===== src/rtl/cia_bus_sequencer.sv =====
// rtl/cia_bus_sequencer.sv - Round-robin sequencer granting two requesters whole E periods on a pair of CIAs.
// E is a free-running divide-by-10 phase clock; each access occupies one full E period.
module cia_bus_sequencer (
  input  logic       CLK,
  input  logic       RES,
  input  logic       REQ0,
  input  logic       REQ1,
  input  logic       WE0,
  input  logic       WE1,
  input  logic [4:0] ADDR0,
  input  logic [4:0] ADDR1,
  input  logic [7:0] WDATA0,
  input  logic [7:0] WDATA1,
  output logic       ACK0,
  output logic       ACK1,
  output logic [7:0] RDATA,
  output logic       E,
  output logic       _CS_A,
  output logic       _CS_B,
  output logic       R_W,
  output logic [3:0] RS,
  output logic [7:0] D_OUT,
  output logic       D_OE,
  input  logic [7:0] D_IN
);

  typedef enum logic {S_IDLE, S_ACCESS} state_t;

  state_t     r_state;
  state_t     w_state_next;
  logic [3:0] r_ph;
  logic [3:0] w_ph_next;
  logic       w_ph_end;
  logic       r_e;
  logic       r_last;
  logic       r_sel;
  logic       r_we;
  logic [4:0] r_addr;
  logic [7:0] r_wdata;
  logic [7:0] r_rdata;
  logic       r_ack0;
  logic       r_ack1;
  logic       w_access;
  logic       w_elig0;
  logic       w_elig1;
  logic       w_grant;
  logic       w_win;

  assign w_access  = (r_state == S_ACCESS);
  assign w_ph_end  = (r_ph == 4'd9);
  assign w_ph_next = w_ph_end ? 4'd0 : r_ph + 4'd1;

  // The requester currently on the bus is masked so only the other side can be re-granted back-to-back.
  assign w_elig0 = REQ0 & ~(w_access & ~r_sel);
  assign w_elig1 = REQ1 & ~(w_access & r_sel);
  assign w_grant = w_ph_end & (w_elig0 | w_elig1);
  assign w_win   = (w_elig0 & w_elig1) ? ~r_last : w_elig1;

  always_ff @(posedge CLK or posedge RES) begin
    if (RES) begin
      r_state <= S_IDLE;
    end else begin
      r_state <= w_state_next;
    end
  end

  always_comb begin
    w_state_next = r_state;
    if (w_ph_end) begin
      w_state_next = w_grant ? S_ACCESS : S_IDLE;
    end
  end

  always_comb begin
    _CS_A = ~(w_access & ~r_addr[4]);
    _CS_B = ~(w_access & r_addr[4]);
    R_W   = ~(w_access & r_we);
    D_OE  = w_access & r_we;
    RS    = r_addr[3:0];
    D_OUT = r_wdata;
    ACK0  = r_ack0;
    ACK1  = r_ack1;
    RDATA = r_rdata;
    E     = r_e;
  end

  always_ff @(posedge CLK or posedge RES) begin
    if (RES) begin
      r_ph    <= 4'd0;
      r_e     <= 1'b0;
      r_last  <= 1'b1;
      r_sel   <= 1'b0;
      r_we    <= 1'b0;
      r_addr  <= 5'd0;
      r_wdata <= 8'd0;
      r_rdata <= 8'd0;
      r_ack0  <= 1'b0;
      r_ack1  <= 1'b0;
    end else begin
      r_ph   <= w_ph_next;
      r_e    <= (w_ph_next >= 4'd6);
      r_ack0 <= w_ph_end & w_access & ~r_sel;
      r_ack1 <= w_ph_end & w_access & r_sel;
      if (w_ph_end && w_access && !r_we) begin
        r_rdata <= D_IN;
      end
      if (w_grant) begin
        r_last  <= w_win;
        r_sel   <= w_win;
        r_we    <= w_win ? WE1 : WE0;
        r_addr  <= w_win ? ADDR1 : ADDR0;
        r_wdata <= w_win ? WDATA1 : WDATA0;
      end
    end
  end

endmodule


===== config.mk =====
export PLATFORM = asap7
export DESIGN_NAME = cia_bus_sequencer
export DESIGN_NICKNAME = d
export VERILOG_FILES = /design/src/rtl/cia_bus_sequencer.sv
export SDC_FILE = /design/constraint.sdc
export NUM_CORES = 1
export LEC_CHECK = 0
export ABC_CLOCK_PERIOD_IN_PS = 320
export BUFFER_PORTS_ARGS = -buffer_cell BUFx3_ASAP7_75t_R
export CORE_ASPECT_RATIO = 1.25
export CORE_MARGIN = 0.5
export CORE_UTILIZATION = 52
export CORNER = TC
export DETAILED_ROUTE_END_ITERATION = 8
export HOLD_SLACK_MARGIN = 8.0
export PLACE_DENSITY_LB_ADDON = 0.08
export SLEW_MARGIN = 5
export SYNTH_ARGS = -nofsm -noshare
export SYNTH_HDL_FRONTEND = slang
export SYNTH_SLANG_ARGS = --single-unit

===== constraint.sdc =====
# times in ps, capacitances in fF
create_clock -name CLK -period 320 [get_ports CLK]
set_clock_uncertainty 20 [all_clocks]
set_input_delay 0 -clock CLK [delete_from_list [all_inputs] [get_ports CLK]]
set_output_delay 0 -clock CLK [all_outputs]
set_load 5 [all_outputs]

==> out/qor.csv, run 1 <==
metric,value,unit
status,"complete, no violations",
H-tree levels,2,
sequential share of the synthesized area,0.4315,
relative slew slack,0.6994,
clock share of power,0.163,
Power Density,9938,nW/um2
CTS root buf,BUFx2,
M3 WL,439,um
"Reg clk slew, reported paths",33,ps
Required @ worst endpoint,337,ps
Pre-antenna DRT Iters,4,
Longest Clk Path Bufs,2,
CP arrival,333,ps
Worst Tran Pin Value,96.18,ps
Crit Path Class,reg2reg,
Unique masters post-synth,30,
worst-skew pair later-pin latency,52,ps
Top delay family on crit path,flip-flops,
GR Util All Layers,0.1286,
IO Port Bufs,66,
Final ANT Viol Nets,0,
antenna diode instance count,0,
most frequent CP cell,OA31x2,
filler instances,209,
final RePlAce weighted congestion,0.5263,
synth warn,1,
fmax,3164,MHz
CP bufs+invs,2,
startpoint types,flip-flop,
count of pins over their slew limit,0,
LEAKAGE,35.67,nW
Max-cap violations,0,
# nets final,449,
average wire per standard cell,1.640,um
DP Worst Slack,36.30,ps
most frequent cells in the layout,"BUFx2 (129), BUFx3 (74), INVx1 (33), DFFASRHQNx1 (32), TIEHIx1 (32)",
Setup TNS,0,ps
Area after DPL,35.74,um2
drt first-iter violations,15,
"most common cell after layout, fill and taps aside",BUFx2,
Rows,30,
Die X-Extent,7.576,um
Via density,5.619,
"Remaining Overflow, GRT",0,
die area,69.85,um2
Crit-path slowest cell,DFFASRHQNx1,
Power Internal,0.2814,mW
drc violations,0,
minimum clock period,316.0,ps
vias in the first global route,2563,
Hold Crit Class,in2async,
Num Clock Sinks,32,
crit end category,flip-flop,
TritonCTS clock tree,done,
DRT Wirelength,771,um
Starting Density,0.5311,
dpl hpwl,385.5,um
VDD IR-drop max,2.502,mV
core area,52.93,um2
setup ws final,3.952,ps
routed length on M4,71,um
#FFs+latches synth,32,
Syn-to-layout area delta,61.52,%
Post-Syn Area per Cell,0.1479,um2
CP Cell Sequence,"INVx1, OA31x2, AND2x2, BUFx2, OA31x2",
CTS Buf Count,5,
global-route wire length before repair,1.132,mm
routed vias,2641,
crit path max fanout,15,
Sw Share,0.3762,
postcts setup bufs,0,
Worst R2R Setup Slack,4,ps
Flop pwr share,0.319,
CP max stage delay,102,ps
Post-Syn Area,28.11,um2
final period utilization,0.9876,
FF/Latch Area,12.13,um2
sw power,0.1697,mW
DRT M2 WL,230,um
Logic pwr share,0.518,
final instance area,45.40,um2
share of cells above drive strength 1,0.6707,
largest net degree at the start of global routing,18,
Die Ht,9.220,um
count of final setup violators,0,
multi-input logic area,12.42,um2
Fin. Hold Viols,0,
IO Count,67,
Syn Inst Count,190,
-- metrics by stage --
stage,utilization,instances,hold slack [ps],total power [mW]
after detailed placement,0.6752,339,6.313,0.3323
after global placement,0.6752,339,6.254,0.3306
final,0.8579,470,12.07,0.4512
after floorplan,-,221,-9.327,0.2915
after CTS,0.8289,449,-35.76,0.4375
after global routing,0.8579,470,11.41,0.4616
-- power groups by stage --
stage                     clock (mW)  combinational (mW)  sequential (mW)
after floorplan                    0               0.148            0.143
after global placement             0               0.185            0.146
after detailed placement           0               0.186            0.146
after CTS                     0.0718               0.223            0.143
after global routing          0.0768               0.240            0.145
final                         0.0734               0.234            0.144
-- final timing paths --
kind,end,start,cells after the start
worst max-delay path,D_OUT[5],r_state,5
worst min-delay path,r_last,RES,7
worst max register to register,D_OUT[5],r_state,5
worst min register to register,E,r_ph[3],2
max in group asynchronous,RDATA[7],RES,8
min in group CLK,r_addr[0],ADDR1[0],6
-- cells in the mapped netlist --
| master | count | area share |
|---|---|---|
| OR3x1 | 3 | 0.0093 |
| INVx2 | 2 | 0.0041 |
| BUFx2 | 6 | 0.016 |
| AO21x2 | 2 | 0.0073 |
| AND3x1 | 2 | 0.0062 |
| AO31x2 | 1 | 0.0083 |
| NAND2x2 | 2 | 0.010 |
| OR5x1 | 1 | 0.0041 |
| OA31x2 | 15 | 0.12 |
| AO21x1 | 15 | 0.047 |
| OAI21x1 | 2 | 0.0083 |
| XNOR2x2 | 1 | 0.0057 |
| NAND2x1 | 10 | 0.031 |
| AND2x2 | 30 | 0.093 |
| AO211x2 | 1 | 0.0083 |
| OAI22x1 | 1 | 0.0052 |
| DFFASRHQNx1 | 32 | 0.43 |
| BUFx3 | 2 | 0.0062 |
| INVx1 | 33 | 0.051 |
| OR2x2 | 2 | 0.0062 |
| AND5x2 | 1 | 0.010 |
| BUFx6f | 4 | 0.021 |
| AOI21x1 | 2 | 0.0083 |
| BUFx12f | 2 | 0.019 |
| NOR2x1 | 2 | 0.0062 |
| OA21x2 | 11 | 0.040 |
| XOR2x2 | 1 | 0.0057 |
| TIEHIx1 | 1 | 0.0016 |
| BUFx4f | 2 | 0.0083 |
| AND4x2 | 1 | 0.0041 |
-- layer usage --
| layer | part of all wire | vias to the layer above | track usage |
|---|---|---|---|
| M1 | - | 1004 | - |
| M2 | 0.30 | 1404 | 0.2377 |
| M3 | 0.57 | 194 | 0.3018 |
| M4 | 0.092 | 39 | 0.03537 |
| M5 | 0.039 | 0 | 0.04335 |
| M6 | 0 | 0 | 0 |
| M7 | 0 | - | 0 |
-- final cells by class --
| cell class | count | share of cell area |
|---|---|---|
| timing repair buffer | 197 | 0.3401 |
| tap | 60 | 0.03854 |
| clock buffer | 7 | 0.01349 |
| multi-input combinational | 106 | 0.2736 |
| clock inverter | 1 | 0.001927 |
| tie | 32 | 0.03083 |
| sequential | 32 | 0.2672 |
| inverter | 35 | 0.03436 |
-- logic make-up after synthesis --
logic type                count (synthesis)  share of synthesized area
and+or+nand+nor                          54                     0.1815
buffers and inverters                    51                     0.1250
AOI/OAI and AO/OA                        50                     0.2490
DFF                                      32                     0.4315
xor gates and xnor gates                  2                    0.01141
other                                     1                   0.001556
-- worst reg2reg max path, delay by kind of cell (launching register included) --
family | cells | stage delay [ps]
flops | 1 | 102
simple gates | 1 | 32
compound gates | 2 | 87
buf+inv | 2 | 58
-- sequential cells by signal (all words and copies together), names as in the netlist --
name / cells
ACK0: 1
r_state: 1
r_addr: 5
r_we: 1
ACK1: 1
r_ph: 4
D_OUT: 8
r_sel: 1
RDATA: 8
E: 1
r_last: 1
-- repair_timing --
item	in CTS	in global routing
hold buffers	102	21
endpoints found under the setup margin	0	0
endpoints found under the hold margin	40	14
resized for setup	0	0
No activity file was read; power rests on OpenSTA's default activity.
==> run 2, diff against run 1 <==
--- a/config.mk
+++ b/config.mk
@@ -7,7 +7,6 @@
 export LEC_CHECK = 0
 export ABC_CLOCK_PERIOD_IN_PS = 320
 export BUFFER_PORTS_ARGS = -buffer_cell BUFx3_ASAP7_75t_R
-export CORE_ASPECT_RATIO = 1.25
 export CORE_MARGIN = 0.5
 export CORE_UTILIZATION = 52
 export CORNER = TC
==> out/qor.csv, run 2 (synthesis results as in run 1) <==
metric,value,unit,change
CTS root buf,BUFx2,,
drc violations,0,,unchanged
LEAKAGE,35.55,nW,-0.32%
relative slew slack,0.6969,,-0.002529
Resized cells post-CTS,0,,unchanged
Starting Density,0.5289,,-0.002189
FF/Latch Area,12.13,um2,unchanged
CP bufs+invs,2,,unchanged
die area,69.76,um2,-0.14%
largest net degree at the start of global routing,20,,+2
Crit Path Class,reg2reg,,
Max-cap violations,0,,unchanged
startpoint types,flip-flop,,
RSZ-0062 raised after global routing,false,,
Longest Clk Path Bufs,2,,unchanged
IO Port Bufs,66,,unchanged
sw power,0.1620,mW,-4.6%
reg2reg end,D_OUT[3],,
core area,53.14,um2,+0.41%
H-tree levels,2,,unchanged
worst hold path depth,6,,
VDD IR-drop max,2.725,mV,+8.9%
Hold Path End,RDATA[0],,
Required @ worst endpoint,335,ps,about the same
M3 WL,356,um,-19%
fmax,3203,MHz,+1.2%
# nets final,447,,-0.45%
worst r2r src,r_ph[3],,
routed length on M4,56,um,-21%
Top delay family on crit path,simple AND/OR/NAND/NOR gates,,
share of cells above drive strength 1,0.6691,,-0.001614
CTS Buf Count,5,,unchanged
Worst R2R Setup Slack,8,ps,+4 ps
clock share of power,0.175,,+0.012
CP max stage delay,88,ps,-14 ps
average wire per standard cell,1.383,um,-16%
DRT Wirelength,639,um,-17%
GR Util All Layers,0.1136,,-0.01502
postcts setup bufs,0,,unchanged
DRT M2 WL,205,um,-11%
Syn-to-layout area delta,60.58,%,
most frequent cells in the layout,"BUFx2 (128), BUFx3 (72), INVx1 (33), DFFASRHQNx1 (32), TIEHIx1 (32)",,
Worst Tran Pin Value,96.99,ps,+0.8092 ps
IO Count,67,,unchanged
Die Ht,8.352,um,-9.4%
Logic pwr share,0.507,,-0.011
Fin. Hold Viols,0,,unchanged
Power Internal,0.2867,mW,+1.9%
vias in the first global route,2348,,-8.4%
Pre-antenna DRT Iters,2,,-2
dpl hpwl,368.5,um,-4.4%
"most common cell after layout, fill and taps aside",BUFx2,,
Flop pwr share,0.319,,about the same
status,"complete, no violations",,
count of final setup violators,0,,unchanged
"Remaining Overflow, GRT",0,,unchanged
minimum clock period,312.2,ps,-3.852 ps
Power Density,9941,nW/um2,about the same
Sw Share,0.3610,,-0.01525
CP arrival,328,ps,-5 ps
Rows,27,,-10%
Die X-Extent,8.352,um,+10%
Final ANT Viol Nets,0,,unchanged
final RePlAce weighted congestion,0.5371,,+2.1%
multi-input logic area,12.42,um2,unchanged
TritonCTS clock tree,done,,
"Reg clk slew, reported paths",32,ps,about the same
worst-case reg-to-reg path depth,5,,unchanged
fin cells,462,,-1.7%
Via density,5.396,,-4.0%
Crit. path cell count,5,,unchanged
worst-skew pair later-pin latency,51,ps,-2 ps
crit path max fanout,17,,+2
Setup TNS,0,ps,unchanged
antenna diode instance count,0,,unchanged
final period utilization,0.9756,,-0.01204
CP Cell Sequence,"INVx2, AND5x2, NAND2x2, OA31x2, BUFx2",,
placed cell count,331,,-2.4%
count of pins over their slew limit,0,,unchanged
routed vias,2493,,-5.6%
Worst Min Path Start,D_IN[0],,
crit end category,flip-flop,,
Hold Crit Class,in2reg,,
global-route wire length before repair,980,um,-13%
Crit-path slowest cell,DFFASRHQNx1,,
filler instances,209,,unchanged
drt first-iter violations,33,,+18
Num Clock Sinks,32,,unchanged
run 2: changes by cell type in the layout (fill, tap and decap cells not counted), sizes merged:
cell and delta:
BUF -2
run 2: final cells by class:
class,instances,area share
Clock inverter,1,0.001615
Tie cell,32,0.03101
Sequential cell,32,0.2687
Tap cell,54,0.03488
Inverter,35,0.03456
Multi-Input combinational cell,106,0.2752
Timing Repair Buffer,195,0.3382
Clock buffer,7,0.01583
run 2: worst register-to-register path, delay by kind of cell, from the launching register on:
kind / cells / stage delay [ps]
simple gates: 2 / 101
flops: 1 / 88
compound gates: 1 / 51
buf+inv: 2 / 37
run 2: worst max-delay path by stage:
| stage | start | endpoint |
|---|---|---|
| CTS | r_ph[3] | r_addr[3] |
| global route | r_ph[3] | D_OUT[3] |
| detailed placement | r_ph[3] | D_OUT[6] |
| finish | r_ph[3] | D_OUT[3] |
| floorplan | r_sel | D_OUT[5] |
| global placement | r_state | r_addr[0] |
run 2: per-stage QoR:
step	hold WS [ps]	worst slack (ps)	cell area, um2	util	power, mW
finish	13.10	7.804	45.14	0.8494	0.4488
global route	11.15	0.6766	45.14	0.8494	0.4616
CTS	-34.95	10.97	43.54	0.8192	0.4407
detailed placement	6.076	31.88	35.39	0.6658	0.3315
global placement	6.010	32.70	35.39	0.6658	0.3304
floorplan	-9.327	59.33	29.47	-	0.2915
run 2: power by group through the flow:
stage / sequential [mW] / combinational (mW) / clock, mW
after floorplan: 0.143 / 0.148 / 0
after global placement: 0.146 / 0.185 / 0
after detailed placement: 0.146 / 0.185 / 0
after CTS: 0.143 / 0.219 / 0.0785
after global routing: 0.144 / 0.235 / 0.0824
final: 0.143 / 0.227 / 0.0783
run 2: repair_timing:
action,CTS,global route
hold endpoints to repair,42,15
endpoints found under the setup margin,0,0
hold buffers,101,22
run 2: per-layer routing:
| layer | vias up | share of wire | track usage |
|---|---|---|---|
| M5 | 0 | 0.031 | 0.03109 |
| M7 | - | 0 | 0 |
| M1 | 1000 | - | - |
| M3 | 151 | 0.56 | 0.2614 |
| M6 | 0 | 0 | 0 |
| M4 | 40 | 0.088 | 0.03643 |
| M2 | 1302 | 0.32 | 0.2203 |
==> run 3, diff against run 2 <==
--- a/config.mk
+++ b/config.mk
@@ -7,10 +7,12 @@
 export LEC_CHECK = 0
 export ABC_CLOCK_PERIOD_IN_PS = 320
 export BUFFER_PORTS_ARGS = -buffer_cell BUFx3_ASAP7_75t_R
+export CAP_MARGIN = 20
 export CORE_MARGIN = 0.5
 export CORE_UTILIZATION = 52
 export CORNER = TC
 export DETAILED_ROUTE_END_ITERATION = 8
+export GPL_TIMING_DRIVEN = 0
 export HOLD_SLACK_MARGIN = 8.0
 export PLACE_DENSITY_LB_ADDON = 0.08
 export SLEW_MARGIN = 5
==> out/qor.csv, run 3 (synthesis results as in run 1) <==
metric,value,unit,change
status,"complete, no violations",,
Required @ worst endpoint,338,ps,+3 ps
drt first-iter violations,17,,-48%
routed vias,2666,,+6.9%
filler instances,205,,-1.9%
vias in the first global route,2415,,+2.9%
"most common cell after layout, fill and taps aside",BUFx2,,
multi-input logic area,12.42,um2,unchanged
DRT M2 WL,218,um,+6.3%
Fin. Hold Viols,0,,unchanged
relative slew slack,0.1398,,-0.5571
M3 GRT Util,0.2824,,+0.02108
crit path max fanout,10,,-7
Resized cells post-CTS,0,,unchanged
count of final setup violators,0,,unchanged
Max-cap violations,0,,unchanged
worst r2r src,r_state,,
dpl hpwl,362.9,um,-1.5%
RSZ-0062 raised after global routing,false,,
most frequent cells in the layout,"BUFx2 (135), BUFx3 (68), INVx1 (33), DFFASRHQNx1 (32), TIEHIx1 (32)",,
GR Layer Usage M2,0.2335,,+0.01320
Crit Path Class,reg2reg,,
Flop pwr share,0.300,,-0.019
crit end category,flip-flop,,
Sw Share,0.3755,,+0.01458
clock share of power,0.164,,-0.011
Longest Clk Path Bufs,2,,unchanged
average wire per standard cell,1.611,um,+16%
Power Density,10200,nW/um2,+2.6%
GR Util All Layers,0.1235,,+0.009862
core area,53.14,um2,unchanged
Final ANT Viol Nets,0,,unchanged
H-tree levels,2,,unchanged
CP arrival,327,ps,about the same
Power Internal,0.2966,mW,+3.4%
final RePlAce weighted congestion,0.5283,,-1.6%
"Remaining Overflow, GRT",0,,unchanged
largest net degree at the start of global routing,33,,+65%
fmax,3238,MHz,+1.1%
share of cells above drive strength 1,0.6778,,+0.008687
worst-case reg-to-reg path depth,8,,+3
Logic pwr share,0.536,,+0.029
CTS Buf Count,5,,unchanged
# nets final,458,,+2.5%
TritonCTS clock tree,done,,
Area after DPL,36.81,um2,+4.0%
M3 WL,442,um,+24%
antenna diode instance count,0,,unchanged
VDD IR-drop max,2.463,mV,-9.6%
CTS root buf,BUFx2,,
busiest layer in global routing,M3,,
postcts setup bufs,0,,unchanged
Num Clock Sinks,32,,unchanged
M4 Usage GRT,0.03279,,-0.003643
count of pins over their slew limit,0,,unchanged
IO Port Bufs,66,,unchanged
Hold Crit Class,in2async,,
drc violations,0,,unchanged
final instance area,46.58,um2,+3.2%
routed length on M4,69,um,+23%
Worst R2R Setup Slack,11,ps,+3 ps
die area,69.76,um2,unchanged
Starting Density,0.5289,,unchanged
sw power,0.1784,mW,+10%
IO Count,67,,unchanged
Pre-antenna DRT Iters,4,,+2
DRT Wirelength,762,um,+19%
Via density,5.636,,+4.5%
reg2reg end,r_addr[3],,
Setup TNS,0,ps,unchanged
"Reg clk slew, reported paths",40,ps,+8 ps
Syn-to-layout area delta,65.72,%,
worst-skew pair later-pin latency,56,ps,+5 ps
LEAKAGE,38.14,nW,+7.3%
Die X-Extent,8.352,um,unchanged
final period utilization,0.9650,,-0.01061
FF/Latch Area,12.13,um2,unchanged
minimum clock period,308.8,ps,-3.395 ps
Rows,27,,unchanged
startpoint types,flip-flop,,
Die Ht,8.352,um,unchanged
Worst Tran Pin Value,275.3,ps,+178.3 ps
hold_buf cts,101,,unchanged
global-route wire length before repair,1.037,mm,+5.8%
run 3: stage by stage:
stage / worst slack [ps] / util / hold WS (ps) / instances / power (mW)
5_1_grt: 10.69 / 0.8765 / 6.764 / 473 / 0.4869
4_1_cts: 16.22 / 0.8450 / -21.16 / 450 / 0.4591
3_5_place_dp: 40.25 / 0.6927 / 5.911 / 341 / 0.3446
6_report: 11.20 / 0.8765 / 4.436 / 473 / 0.4750
2_1_floorplan: 59.33 / - / -9.327 / 221 / 0.2915
3_3_place_gp: 40.22 / 0.6927 / 5.921 / 341 / 0.3435
run 3: area by class of cell:
class / count / area share
timing repair buffer: 190 / 0.3180
multi-input combinational: 106 / 0.2667
sequential: 32 / 0.2604
buffer: 16 / 0.04194
tap: 54 / 0.03380
inverter: 35 / 0.03349
tie: 32 / 0.03005
clock buffer: 6 / 0.01221
clock inverter: 2 / 0.003443
run 3: worst max-delay path by stage:
stage          startpoint        end  slack [ps]  cells past startpoint
6_report          r_state  r_addr[3]          11                      8
5_1_grt           r_state  r_addr[3]          11                      8
4_1_cts           r_state   D_OUT[7]          16                      8
3_5_place_dp        r_sel   D_OUT[7]          40                      5
3_3_place_gp        r_sel  r_addr[4]          40                      5
2_1_floorplan       r_sel   D_OUT[5]          59                      5
run 3: power groups by stage:
| stage | Combinational, mW | Clock, mW | Sequential [mW] |
|---|---|---|---|
| 4_1_cts | 0.242 | 0.0756 | 0.141 |
| 6_report | 0.254 | 0.0781 | 0.143 |
| 2_1_floorplan | 0.148 | 0 | 0.143 |
| 3_3_place_gp | 0.199 | 0 | 0.144 |
| 3_5_place_dp | 0.200 | 0 | 0.145 |
| 5_1_grt | 0.262 | 0.0813 | 0.143 |
run 3: worst max-delay path, cell delays in order, from the launching register on:
cell	delay, ps
DFFASRHQNx1	64
BUFx4f	30
INVx1	21
OA31x2	44
BUFx4f	29
AND2x2	23
BUFx2	18
OA31x2	24
BUFx2	18
run 3: per-layer routing:
metal,vias to the layer above,share of wire
M1,1022,-
M2,1389,0.29
M3,210,0.58
M4,45,0.091
M5,0,0.041
M6,0,0
M7,-,0
